**config.mk**
```make
export PLATFORM = asap7
export DESIGN_NAME = decode_execute_pipeline_register
export DESIGN_NICKNAME = d
export VERILOG_FILES = /design/src/rtl/decode_execute_pipeline_register_pkg.sv /design/src/rtl/decode_execute_pipeline_register_operand_capture_slot.sv /design/src/rtl/decode_execute_pipeline_register.sv
export SDC_FILE = /design/constraint.sdc
export NUM_CORES = 1
export LEC_CHECK = 0
export ABC_AREA = 1
export BUFFER_PORTS_ARGS = -buffer_cell BUFx2_ASAP7_75t_R
export CORE_MARGIN = 2
export CORE_UTILIZATION = 47
export CORNER = TC
export CTS_CLUSTER_SIZE = 8
export DETAILED_ROUTE_END_ITERATION = 6
export GPL_ROUTABILITY_DRIVEN = 0
export PLACE_DENSITY_LB_ADDON = 0.15
export SLEW_MARGIN = 20
export SYNTH_ARGS = -nofsm -noshare
export SYNTH_HDL_FRONTEND = slang
export SYNTH_SLANG_ARGS = --single-unit
```
**constraint.sdc**
```tcl
# times in ps, capacitances in fF
create_clock -name clk -period 362 [get_ports clk]
set_clock_uncertainty 15 [all_clocks]
set_input_delay 36.2 -clock clk [delete_from_list [all_inputs] [get_ports clk]]
set_output_delay 36.2 -clock clk [all_outputs]
set_load 10 [all_outputs]
```
**src/rtl/decode_execute_pipeline_register_pkg.sv**
```systemverilog
// Shared definitions for the pipeline boundary registers.
// The control bundle is reused by the later execute/memory and
// memory/writeback registers, so its field order must not change.
package decode_execute_pipeline_register_pkg;

  localparam logic [3:0] PC_REGISTER       = 4'd15;
  localparam int         REG_ADDRESS_WIDTH = 4;
  localparam int         ALU_CONTROL_WIDTH = 2;
  localparam int         FLAG_WRITE_WIDTH  = 2;
  localparam int         CONDITION_WIDTH   = 4;

  typedef struct packed {
    logic                         reg_write;
    logic                         mem_write;
    logic                         mem_to_reg;
    logic                         alu_src;
    logic                         branch;
    logic [ALU_CONTROL_WIDTH-1:0] alu_control;
    logic [FLAG_WRITE_WIDTH-1:0]  flag_write;
    logic [CONDITION_WIDTH-1:0]   condition;
  } control_bundle_t;

  // An all-zero bundle writes nothing and never branches, so it is a safe bubble.
  localparam control_bundle_t CONTROL_BUBBLE = '0;

  // True when the writeback in flight targets this source register.
  // R15 is served by the PC path and is never forwarded here.
  function automatic logic bypass_match(
    input logic                         wb_write_enable,
    input logic [REG_ADDRESS_WIDTH-1:0] wb_write_address,
    input logic [REG_ADDRESS_WIDTH-1:0] read_address
  );
    return wb_write_enable
        && (wb_write_address == read_address)
        && (read_address != PC_REGISTER);
  endfunction

endpackage

```
**src/rtl/decode_execute_pipeline_register_operand_capture_slot.sv**
```systemverilog
// One read-port slot of the decode/execute register: the source address and
// the operand value, with a writeback bypass that also keeps a stalled
// operand fresh while the instruction waits in this stage.
module operand_capture_slot
  import decode_execute_pipeline_register_pkg::*;
#(
  parameter int W = 32
) (
  input  logic                         clk,
  input  logic                         reset_asynchronous,
  input  logic                         stall,
  input  logic                         flush,
  input  logic [REG_ADDRESS_WIDTH-1:0] inp_read_address,
  input  logic [W-1:0]                 inp_read_data,
  input  logic                         inp_wb_write_enable,
  input  logic [REG_ADDRESS_WIDTH-1:0] inp_wb_write_address,
  input  logic [W-1:0]                 inp_wb_write_data,
  output logic [REG_ADDRESS_WIDTH-1:0] out_read_address,
  output logic [W-1:0]                 out_read_data
);

  logic [REG_ADDRESS_WIDTH-1:0] compare_address;
  logic                         bypass_hit;
  logic [W-1:0]                 load_data;

  // While stalled the held address is the one that matters; otherwise the incoming one.
  always_comb begin
    compare_address = stall ? out_read_address : inp_read_address;
    bypass_hit      = bypass_match(inp_wb_write_enable, inp_wb_write_address, compare_address);
    load_data       = bypass_hit ? inp_wb_write_data : inp_read_data;
  end

  // Flush clears, stall holds but still accepts a matching writeback, otherwise load.
  always_ff @(posedge clk or posedge reset_asynchronous) begin
    if (reset_asynchronous) begin
      out_read_address <= '0;
      out_read_data    <= '0;
    end else if (flush) begin
      out_read_address <= '0;
      out_read_data    <= '0;
    end else if (stall) begin
      if (bypass_hit) begin
        out_read_data <= inp_wb_write_data;
      end
    end else begin
      out_read_address <= inp_read_address;
      out_read_data    <= load_data;
    end
  end

endmodule

```
**src/rtl/decode_execute_pipeline_register.sv**
```systemverilog
// Decode/execute pipeline boundary. Operands go through two capture slots
// that carry the writeback bypass; the immediate, destination, control bundle
// and valid bit are plain load/hold/flush registers kept here.
module decode_execute_pipeline_register
  import decode_execute_pipeline_register_pkg::*;
#(
  parameter int W = 32
) (
  input  logic                         clk,
  input  logic                         reset_asynchronous,
  input  logic                         stall,
  input  logic                         flush,
  input  logic [3:0]                   inp_read_address0,
  input  logic [3:0]                   inp_read_address1,
  input  logic [W-1:0]                 inp_read_data0,
  input  logic [W-1:0]                 inp_read_data1,
  input  logic [3:0]                   inp_write_address,
  input  logic [W-1:0]                 inp_extended_immediate,
  input  logic                         inp_reg_write,
  input  logic                         inp_mem_write,
  input  logic                         inp_mem_to_reg,
  input  logic                         inp_alu_src,
  input  logic                         inp_branch,
  input  logic [ALU_CONTROL_WIDTH-1:0] inp_alu_control,
  input  logic [FLAG_WRITE_WIDTH-1:0]  inp_flag_write,
  input  logic [CONDITION_WIDTH-1:0]   inp_condition,
  input  logic                         inp_wb_write_enable,
  input  logic [3:0]                   inp_wb_write_address,
  input  logic [W-1:0]                 inp_wb_write_data,
  output logic [3:0]                   out_read_address0,
  output logic [3:0]                   out_read_address1,
  output logic [W-1:0]                 out_read_data0,
  output logic [W-1:0]                 out_read_data1,
  output logic [3:0]                   out_write_address,
  output logic [W-1:0]                 out_extended_immediate,
  output logic                         out_reg_write,
  output logic                         out_mem_write,
  output logic                         out_mem_to_reg,
  output logic                         out_alu_src,
  output logic                         out_branch,
  output logic [ALU_CONTROL_WIDTH-1:0] out_alu_control,
  output logic [FLAG_WRITE_WIDTH-1:0]  out_flag_write,
  output logic [CONDITION_WIDTH-1:0]   out_condition,
  output logic                         out_valid
);

  control_bundle_t control_in;
  control_bundle_t control_q;

  operand_capture_slot #(.W(W)) slot0 (
    .clk                  (clk),
    .reset_asynchronous   (reset_asynchronous),
    .stall                (stall),
    .flush                (flush),
    .inp_read_address     (inp_read_address0),
    .inp_read_data        (inp_read_data0),
    .inp_wb_write_enable  (inp_wb_write_enable),
    .inp_wb_write_address (inp_wb_write_address),
    .inp_wb_write_data    (inp_wb_write_data),
    .out_read_address     (out_read_address0),
    .out_read_data        (out_read_data0)
  );

  operand_capture_slot #(.W(W)) slot1 (
    .clk                  (clk),
    .reset_asynchronous   (reset_asynchronous),
    .stall                (stall),
    .flush                (flush),
    .inp_read_address     (inp_read_address1),
    .inp_read_data        (inp_read_data1),
    .inp_wb_write_enable  (inp_wb_write_enable),
    .inp_wb_write_address (inp_wb_write_address),
    .inp_wb_write_data    (inp_wb_write_data),
    .out_read_address     (out_read_address1),
    .out_read_data        (out_read_data1)
  );

  // Gather the individual decoded control inputs into the shared bundle.
  always_comb begin
    control_in             = CONTROL_BUBBLE;
    control_in.reg_write   = inp_reg_write;
    control_in.mem_write   = inp_mem_write;
    control_in.mem_to_reg  = inp_mem_to_reg;
    control_in.alu_src     = inp_alu_src;
    control_in.branch      = inp_branch;
    control_in.alu_control = inp_alu_control;
    control_in.flag_write  = inp_flag_write;
    control_in.condition   = inp_condition;
  end

  // Non-operand state: a flush bubble must clear every write enable and the valid bit.
  always_ff @(posedge clk or posedge reset_asynchronous) begin
    if (reset_asynchronous) begin
      out_write_address      <= '0;
      out_extended_immediate <= '0;
      control_q              <= CONTROL_BUBBLE;
      out_valid              <= 1'b0;
    end else if (flush) begin
      out_write_address      <= '0;
      out_extended_immediate <= '0;
      control_q              <= CONTROL_BUBBLE;
      out_valid              <= 1'b0;
    end else if (!stall) begin
      out_write_address      <= inp_write_address;
      out_extended_immediate <= inp_extended_immediate;
      control_q              <= control_in;
      out_valid              <= 1'b1;
    end
  end

  assign out_reg_write   = control_q.reg_write;
  assign out_mem_write   = control_q.mem_write;
  assign out_mem_to_reg  = control_q.mem_to_reg;
  assign out_alu_src     = control_q.alu_src;
  assign out_branch      = control_q.branch;
  assign out_alu_control = control_q.alu_control;
  assign out_flag_write  = control_q.flag_write;
  assign out_condition   = control_q.condition;

endmodule

```
* Word-level counts from Yosys, hierarchy flattened
Cells that the tools add are included.
** Cells by class
- Reductions and logical operators :: 4
- Equality and inequality tests :: 7
- Multiplexer cells :: 20
** Operators by type and width (count)
- $mux 32 :: 10
- $mux 13 :: 2
- $mux 4 :: 6
- $eq 4x4->1 :: 2
- $ne 4x4->1 const B :: 2
- $ne 3x1->1 const B :: 2
- $logic_and 1x1->1 :: 4
- $mux 1 :: 2
- $ne 2x1->1 const B :: 1
** Word-level totals
- Word-level logic and storage cells :: 46
- Input port bits :: 162
- Output and inout bits :: 122
- Register bits after elaboration :: 122

* Longest topological paths before layout
Gate-level depths: netlist (run 1).
- Word-level depth :: 7
- Gate-level depth with buffers :: 12
- Depth with buffers taken out :: 10

* Hierarchy
A second synthesis (run 1) with hierarchy kept.
** Unflattened totals
- Cell total of the unflattened synthesis :: 935
- Area, all modules :: 121.801 sq um
** Modules (own cells, without submodules)
- operand_capture_slot :: times used 2, sequential area each 13.647 sq um, cells an instance 332, area each 40.110 sq um
- decode_execute_pipeline_register :: times used 1, sequential area each 18.954 sq um, cells an instance 271, area each 41.582 sq um

* Worst setup path before layout (run 1)
Ideal clock, no wire load.
- Kind :: register -> register
- From :: reg slot0.out_read_address[1]
- To :: reg slot0.out_read_data[0]
- Period minus slack after synthesis :: 282.5 ps
- Path buffers :: 2
- Arrival :: 244.2 ps
- Stages on the path, launching flop included :: 11
- Required time :: 323.7 ps
- Setup time :: 23.3 ps
- Setup slack :: 79.5 ps
- Cells stage by stage :: DFFASRHQNx1 AND2x2 NOR2x1 AOI21x1 NAND3x1 OAI21x1 BUFx6f BUFx12f NAND2x1 NAND2x1 OAI21x1
** Between the ends
- Cells in the longest elaborated chain, start to end :: 7
- Elaborated cells on any way between the ends :: 9
- Classes of those cells :: eq/ne (3); mux (4); reduce/logical (2)
** RTL lines
- start: declaration :: line decode_execute_pipeline_register_operand_capture_slot.sv:18 : output logic [REG_ADDRESS_WIDTH-1:0] out_read_address,
- start signal: assignment :: line decode_execute_pipeline_register_operand_capture_slot.sv:46 : out_read_address <= inp_read_address;
- $mux 4 *
- $eq 4x4->1 :: line decode_execute_pipeline_register_pkg.sv:34 : && (wb_write_address == read_address)
- $logic_and 1x1->1 :: line decode_execute_pipeline_register_pkg.sv:34
- $logic_and 1x1->1 * :: line decode_execute_pipeline_register_pkg.sv:35 : && (read_address != PC_REGISTER);
- $mux 32 :: line decode_execute_pipeline_register_operand_capture_slot.sv:30 : load_data = bypass_hit ? inp_wb_write_data : inp_read_data;
- $mux 32 :: line decode_execute_pipeline_register_operand_capture_slot.sv:41 : end else if (stall) begin
- $mux 32 :: line decode_execute_pipeline_register_operand_capture_slot.sv:38 : end else if (flush) begin
- end signal: assignment :: line decode_execute_pipeline_register_operand_capture_slot.sv:43 : out_read_data <= inp_wb_write_data;
- end signal: assignment :: line decode_execute_pipeline_register_operand_capture_slot.sv:47 : out_read_data <= load_data;
- end: declaration :: line decode_execute_pipeline_register_operand_capture_slot.sv:19 : output logic [W-1:0] out_read_data
Mark *: on every way between the ends. The rest lies on a longest branch, timed or not.
A chain may end at the register's enable or synchronous reset.

* Final worst setup path (run 1)
- From :: reg slot1.out_read_address[2]
- To :: reg slot1.out_read_data[11]
** Between the ends
- Cells in the longest elaborated chain, start to end :: 7
- Elaborated cells on any way between the ends :: 9
- Classes of those cells :: eq/ne (3); mux (4); reduce/logical (2)
** RTL lines (line)
- start: declaration :: decode_execute_pipeline_register_operand_capture_slot.sv:18
- start signal: assignment :: decode_execute_pipeline_register_operand_capture_slot.sv:46
- $mux 4 *
- $eq 4x4->1 :: decode_execute_pipeline_register_pkg.sv:34
- $logic_and 1x1->1 :: decode_execute_pipeline_register_pkg.sv:34
- $logic_and 1x1->1 * :: decode_execute_pipeline_register_pkg.sv:35
- $mux 32 :: decode_execute_pipeline_register_operand_capture_slot.sv:30
- $mux 32 :: decode_execute_pipeline_register_operand_capture_slot.sv:41
- $mux 32 :: decode_execute_pipeline_register_operand_capture_slot.sv:38
- end signal: assignment :: decode_execute_pipeline_register_operand_capture_slot.sv:43
- end signal: assignment :: decode_execute_pipeline_register_operand_capture_slot.sv:47
- end: declaration :: decode_execute_pipeline_register_operand_capture_slot.sv:19
Marks and branches as above.

==> results of run 1 <==
[power by group through the flow]
stage	Clock (uW)	Sequential, uW	Combinational [uW]
floorplan	0	315	263
global placement	0	316	332
detailed placement	0	316	333
CTS	417	310	386
global route	430	311	443
finish	415	310	427
[how the worst max path moves through the flow]
stage,end
floorplan,slot0.out_read_data[0]
global placement,slot1.out_read_data[14]
detailed placement,slot1.out_read_data[10]
CTS,slot1.out_read_data[15]
global route,slot1.out_read_data[11]
finish,slot1.out_read_data[11]
[worst reg2reg max path: stages, from the launching register on]
cell         delay, ps
DFFASRHQNx1         71
AND2x2              31
OAI21x1             13
NAND2x1             12
NOR2x1              18
INVx1               13
OAI21x1             28
BUFx6f              42
NOR2x1              36
BUFx2               24
OAI21x1             11
BUFx2               19
[cell type report]
| type | instances | area share, % |
|---|---|---|
| multi-input combinational | 456 | 26.9 |
| tap | 108 | 1.87 |
| inverter | 170 | 4.43 |
| clock buffer | 18 | 2.04 |
| tie | 122 | 3.16 |
| sequential | 122 | 27.4 |
| clock inverter | 14 | 1.19 |
| timing repair buffer | 753 | 33.0 |
[cells by family after synthesis]
kind of cell | synth area share (%)
other | 0.0418
buffers and inverters | 12.4
DFF | 44.2
and+or+nand+nor | 26.5
AOI/OAI and AO/OA | 16.8
[placed cells by master, fill, tap and decap left out, drive strengths merged, types with 3 or more instances in the layout]
master and n:
AND2 10, AO22 49, AOI21 6, BUF 771, CKINVDC 3, DFFASRHQN 122
INV 181, NAND2 200, NAND3 5, NOR2 94, OA21 6, OAI21 84
TIEHI 122
[per-layer routing]
metal / GRT usage [%] / vias to the layer above
M1: - / 3952
M2: 19.0 / 5309
M3: 19.3 / 680
M4: 4.35 / 200
M5: 5.46 / 2
M6: 0 / 2
M7: 0 / -
[metrics by stage]
stage                     hold slack (ps)  cells  power [uW]
after detailed placement             46.7   1277         649
after floorplan                      28.8    914         578
final                               -1.44   1763        1150
after global placement               46.5   1277         648
after global routing                -4.50   1763        1180
after CTS                           -43.0   1575        1110
==> key figures, run 1 <==
Status
  • Outcome: complete, but fails checks
  • Failing checks: hold timing

Timing
  • Crit path time final: between 300 and 400 ps
  • Worst Slack Setup Final: 8.05 ps
  • Setup violations, final: 0
  • Setup_tns: 0 ps
  • Max-Slew Margin vs Limit: 58.5%
  • Max Clk Rate: 2830 MHz
  • Period utilization: 97.8%
  • Final Max Slew Viols: 0
  • Hold slack final: -1.44 ps
  • Final Hold Fails: 1
  • Worst Max-Slew Pin Slew: roughly 130 ps

Synthesis
  • Synthesized instance count: 793
  • Most frequent cell after synthesis: NAND2x1
  • Commonest cells post-synth: 198 x NAND2x1, 169 x INVx1, 122 x DFFASRHQNx1, 93 x NOR2x1, 84 x OAI21x1
  • Synth area leader: DFFASRHQNx1
  • Synth warnings: 1
  • Post-synth top flop: DFFASRHQNx1
  • Synth area leaders: DFFASRHQNx1 44%, NAND2x1 17%, OAI21x1 9.4%
  • FF+latch count, synth: between 100 and 150
  • Syn Std Cell Area: ~100 um2
  • FFs w/ async S/R, synth: 100%
  • Distinct cells, synth: 22
  • Register area share after synthesis: 44.2%
  • Mean post-synth cell area: 0.132 um2
  • Synth top area share: 44.2%

Route
  • Vias per inst: 5.75
  • M3 Routed Length: 1610 um
  • Drt first pass iters: 4
  • Initial drt markers: around 180
  • DR DRC count: 0
  • Post-DR wirelength/cell: 1.82 um
  • Detail Route Antenna Nets: 0
  • Final Routed Wirelength: 3200 um
  • Via count: 10100
  • M4 routed WL: ~350 um
  • WL M2: 1010 um

Power and ir drop
  • Leak: 0.125 uW
  • Sw Share: 40.9%
  • Cell Pwr Density: 6830 nW/um2
  • P_int: 680 uW
  • Gate power share: a little under two fifths
  • P_sw: 471 uW
  • Flop pwr share: 26.9%
  • Worst ir drop on vdd: 0.00304 V
  • Clock Power Share: 36.0%

Worst setup path
  • CP bufs+invs: 4
  • R2R Path Start: slot1.out_read_address[2]
  • CP max stage delay: between 70 and 80 ps
  • Cell count along the critical path: 11
  • Crit. End Element: register
  • Crit. Startpoint: slot1.out_read_address[2]
  • Max Fanout on Critical Path: 30
  • CP dominant cell by count: OAI21x1
  • Slowest stage cell, crit path: DFFASRHQNx1
  • Startpoint types: register
  • Crit path cell chain: AND2x2, OAI21x1, NAND2x1, NOR2x1, INVx1, OAI21x1, BUFx6f, NOR2x1, BUFx2, OAI21x1, BUFx2
  • Top Family by Delay on Critical Path: buffers and inverters
  • Worst Path Required: between 400 and 500 ps
  • Reg2reg path depth: 11
  • Worst EP arrival: 404 ps
  • Worst R2R End: slot1.out_read_data[11]
  • Kind of critical path: reg -> reg
  • FF-to-FF setup slack: 8 ps

Worst hold path
  • Worst min path class: in -> reg
  • Hold_sp: inp_wb_write_data[8]
  • WHS Path Cells: 6
  • Hold Path End: slot0.out_read_data[8]

Floorplanning
  • Die height: 18.9 um
  • Core area: 217 um2
  • Starting Density: 48.4%
  • Ports: about 280
  • FP Rows: 54
  • Area of the die: 358 um2
  • Die Wd: ~19 um

Finish
  • Fillers: 1084
  • Top flop regs: out_extended_immediate: 32 flops, slot0.out_read_data: 32 flops, slot1.out_read_data: 32 flops
  • Share of cells above drive strength 1: between 40% and 50%
  • Layout area overhead: 61.1%
  • Post-route core utilization: between 70% and 80%
  • # diodes: 0
  • Final Cell Area: 169 um2
  • Register area: 46.2 um2
  • Area occupied by multi-input gates: 45.4 um2
  • Final net count: 1804

Job
  • Max-Cap Viols: 0

Global route
  • Global-route wire length before repair: 4480 um
  • Global route overflow: 0
  • GRT Resource Usage Total: 9.75%
  • Largest net degree at the start of global routing: just over 50
  • Vias in the first global route: 8673

Clock network
  • Clock transition at path regs: 16 ps
  • Clock tree root buffer cell: BUFx4
  • # clock sinks: 122
  • CTS Buf Count: 17
  • Post-CTS Hold Buffers: 266
  • CTS tree: done
  • CTS max path bufs: 2
  • Post-CTS Setup Bufs: 0
  • Worst-Skew Late Latency: between 80 and 90 ps
  • H-tree lvl count: 4
  • PostCTS Resize Cnt: 0

Placement
  • Hpwl dp: between 2000 and 2500 um
  • DP Worst Slack: about 16 ps
  • Post-DP Area: about 130 um2
  • Number of port buffers: 283
Power figures use the tool's default switching activity.
==> inputs of run 2 (changes only) <==
--- a/config.mk
+++ b/config.mk
@@ -13,6 +13,7 @@
 export CTS_CLUSTER_SIZE = 8
 export DETAILED_ROUTE_END_ITERATION = 6
 export GPL_ROUTABILITY_DRIVEN = 0
+export GPL_TIMING_DRIVEN = 0
 export PLACE_DENSITY_LB_ADDON = 0.15
 export SLEW_MARGIN = 20
 export SYNTH_ARGS = -nofsm -noshare
==> run 2 against run 1 <==
Against the previous run:
- the flow now finishes without violations
- total power rose by 3.1%
- fmax rose by 2.7%
- worst hold slack improved by 3.4 ps
- sequential share of layout area fell by 0.69 points
- wire length rose by 4.8%
- combinational power rose by 4%
- setup slack improved by 9.2 ps
- register-to-register slack improved by 9 ps
- non-clock buffer count rose by 30
- count of clock-buffer cells in the layout rose by 2
- final area rose by 2.6%
- global-route usage rose by 0.37 points
==> key figures, run 2 (synthesized netlist as in run 1, its figures left out) <==
Timing
  • Final Max Slew Viols: 0 (unchanged)
  • Max Clk Rate: 2900 MHz (was 2830 MHz)
  • Crit path time final: 345 ps (was 354 ps)
  • Setup violations, final: 0 (unchanged)
  • Unrepaired setup endpoints after global routing: false
  • Final Hold Fails: 0 (was 1)
  • Period utilization: 95.2% (was 97.8%)
  • Worst Max-Slew Pin Slew: 157 ps (was 133 ps)
  • Max-Slew Margin vs Limit: 50.9% (was 58.5%)
  • Setup_tns: 0 ps (unchanged)

Floorplanning
  • Starting Density: 48.4% (unchanged)
  • Die Wd: 18.9 um (unchanged)
  • FP Rows: 54 (unchanged)
  • Die height: 18.9 um (unchanged)
  • Core area: 217 um2 (unchanged)
  • Ports: 284 (unchanged)
  • Area of the die: 358 um2 (unchanged)

Worst setup path
  • Worst Path Required: 412 ps (about the same)
  • Worst EP arrival: 394 ps (was 404 ps)
  • Slowest stage cell, crit path: DFFASRHQNx1 (unchanged)
  • Startpoint types: register (unchanged)
  • FF-to-FF setup slack: 17 ps (was 8 ps)
  • CP dominant cell by count: OAI21x1 (unchanged)
  • Kind of critical path: reg -> reg (unchanged)
  • Worst R2R End: slot1.out_read_data[10] (was slot1.out_read_data[11])
  • Reg2reg path depth: 12 (was 11)
  • Crit path cell chain: AND2x2, OAI21x1, NAND2x1, NOR2x1, INVx1, OAI21x1, BUFx6f, BUFx4f, NOR2x1, BUFx2, OAI21x1, BUFx2 (was AND2x2, OAI21x1, NAND2x1, NOR2x1, INVx1, OAI21x1, BUFx6f, NOR2x1, BUFx2, OAI21x1, BUFx2)
  • Crit. End Element: register (unchanged)
  • Max Fanout on Critical Path: 10 (was 30)
  • CP max stage delay: 70 ps (was 71 ps)
  • R2R Path Start: slot1.out_read_address[2] (unchanged)

Route
  • WL M2: 1090 um (was 1010 um)
  • Final Routed Wirelength: 3350 um (was 3200 um)
  • Drt first pass iters: 4 (unchanged)
  • Post-DR wirelength/cell: 1.87 um (was 1.82 um)
  • M4 routed WL: 347 um (unchanged)
  • M3 Routed Length: 1680 um (was 1610 um)
  • Detail Route Antenna Nets: 0 (unchanged)
  • Vias per inst: 5.74 (was 5.75)
  • DR DRC count: 0 (unchanged)
  • Via count: 10300 (was 10100)
  • Initial drt markers: 182 (was 179)

Finish
  • Final Cell Area: 173 um2 (was 169 um2)
  • Fillers: 984 (was 1084)
  • Layout area overhead: 65.2% (was 61.1%)
  • Non-Filler Instances: 1792 (was 1763)
  • Top flop regs: out_extended_immediate: 32 flops, slot0.out_read_data: 32 flops, slot1.out_read_data: 32 flops (unchanged)
  • # diodes: 0 (unchanged)
  • Most common cell after layout, fill and taps aside: BUFx2 (unchanged)
  • Share of cells above drive strength 1: 49.6% (was 48.7%)
  • Final net count: 1834 (was 1804)
  • Most frequent cells in the layout: 752 x BUFx2, 198 x NAND2x1, 168 x INVx1 (was 738 x BUFx2, 198 x NAND2x1, 168 x INVx1)

Clock network
  • H-tree lvl count: 4 (unchanged)
  • Worst-Skew Late Latency: 85 ps (was 87 ps)
  • CTS Buf Count: 17 (unchanged)
  • Clock transition at path regs: 15 ps (was 16 ps)
  • CTS max path bufs: 2 (unchanged)
  • Clock tree root buffer cell: BUFx4 (unchanged)
  • Post-CTS Setup Bufs: 0 (unchanged)
  • # clock sinks: 122 (unchanged)
  • CTS tree: done (unchanged)

Power and ir drop
  • Gate power share: 37.6% (was 37.0%)
  • Sw Share: 39.4% (was 40.9%)
  • P_sw: 468 uW (was 471 uW)
  • Worst ir drop on vdd: 0.00373 V (was 0.00304 V)
  • Clock Power Share: 36.3% (was 36.0%)
  • Flop pwr share: 26.1% (was 26.9%)
  • Cell Pwr Density: 6860 nW/um2 (was 6830 nW/um2)
  • P_int: 719 uW (was 680 uW)
  • Overall Power: 1190 uW (was 1150 uW)
  • Leak: 0.132 uW (was 0.125 uW)

Global route
  • GRT Resource Usage Total: 10.1% (was 9.75%)
  • Global-route wire length before repair: 4630 um (was 4480 um)
  • Vias in the first global route: 8946 (was 8673)
  • Largest net degree at the start of global routing: 48 (was 51)
  • Global route overflow: 0 (unchanged)

Status
  • Outcome: finished clean (was complete, but fails checks)

Worst hold path
  • WHS Path Cells: 6 (unchanged)
  • Hold Path End: slot0.out_read_data[30] (was slot0.out_read_data[8])
  • Hold_sp: inp_wb_write_data[30] (was inp_wb_write_data[8])
  • Worst min path class: in -> reg (unchanged)

Placement
  • Hpwl dp: 2210 um (was 2100 um)
  • Placed cell count: 1302 (was 1277)
  • Number of port buffers: 278 (was 283)
  • Post-DP Area: 134 um2 (was 130 um2)

Job
  • Max-Cap Viols: 0 (unchanged)
[run 2: cell types whose count changed in the layout (fill, tap and decap cells not counted), sizes merged]
cell,change
BUF,+32
CKINVDC,-2
INV,-1
[run 2: area by class of cell]
type | count | area, um2 | share of cell area [%]
buffer | 44 | 5.55 | 3.21
clock buffer | 20 | 3.98 | 2.30
clock inverter | 11 | 1.24 | 0.716
inverter | 170 | 7.49 | 4.33
multi-input combinational | 456 | 45.4 | 26.2
sequential | 122 | 46.2 | 26.7
tap | 108 | 3.15 | 1.82
tie | 122 | 5.34 | 3.08
timing repair buffer | 739 | 54.6 | 31.6
[run 2: worst max path at each step]
stage	end	startpoint	slack [ps]	cells after the start
after detailed placement	slot1.out_read_data[16]	stall	32	12
after floorplan	slot0.out_read_data[0]	slot0.out_read_address[1]	80	10
after global routing	slot0.out_read_data[26]	slot0.out_read_address[2]	4	12
after CTS	slot0.out_read_data[25]	slot0.out_read_address[2]	25	12
final	slot1.out_read_data[10]	slot1.out_read_address[2]	17	12
after global placement	slot1.out_read_data[1]	stall	35	12
[run 2: metrics by stage]
| stage | setup slack, ps | util [%] | hold slack, ps |
|---|---|---|---|
| finish | 17.3 | 79.9 | 1.94 |
| global placement | 35.1 | 61.6 | 46.5 |
| detailed placement | 31.9 | 62.0 | 39.9 |
| CTS | 24.6 | 73.4 | -42.2 |
| floorplan | 79.5 | - | 28.8 |
| global route | 3.51 | 79.9 | 0.512 |
[run 2: routing by layer]
layer | track usage (%) | share of wire [%]
M4 | 4.22 | 10
M3 | 19.7 | 50
M6 | 0 | 0
M5 | 5.49 | 6.7
M7 | 0 | 0.24
M2 | 20.5 | 32
[run 2: what timing repair did]
item / CTS / global route
endpoints found under the hold margin: 154 / 80
resized for setup: 0 / 0
hold buffers: 267 / 192
[run 2: worst max-delay path: cells and delay by family, from the launching register on]
family                 cells  cell delay [ps]
AO/OA/AOI/OAI              3               40
buffers and inverters      5              116
AND/OR/NAND/NOR            4               76
flip-flops                 1               70
[run 2: power by group through the flow]
stage               combinational, uW  clock [uW]  sequential [uW]
floorplan                         263           0              315
global placement                  344           0              316
detailed placement                349           0              316
CTS                               402         432              310
global route                      462         446              311
finish                            446         431              310
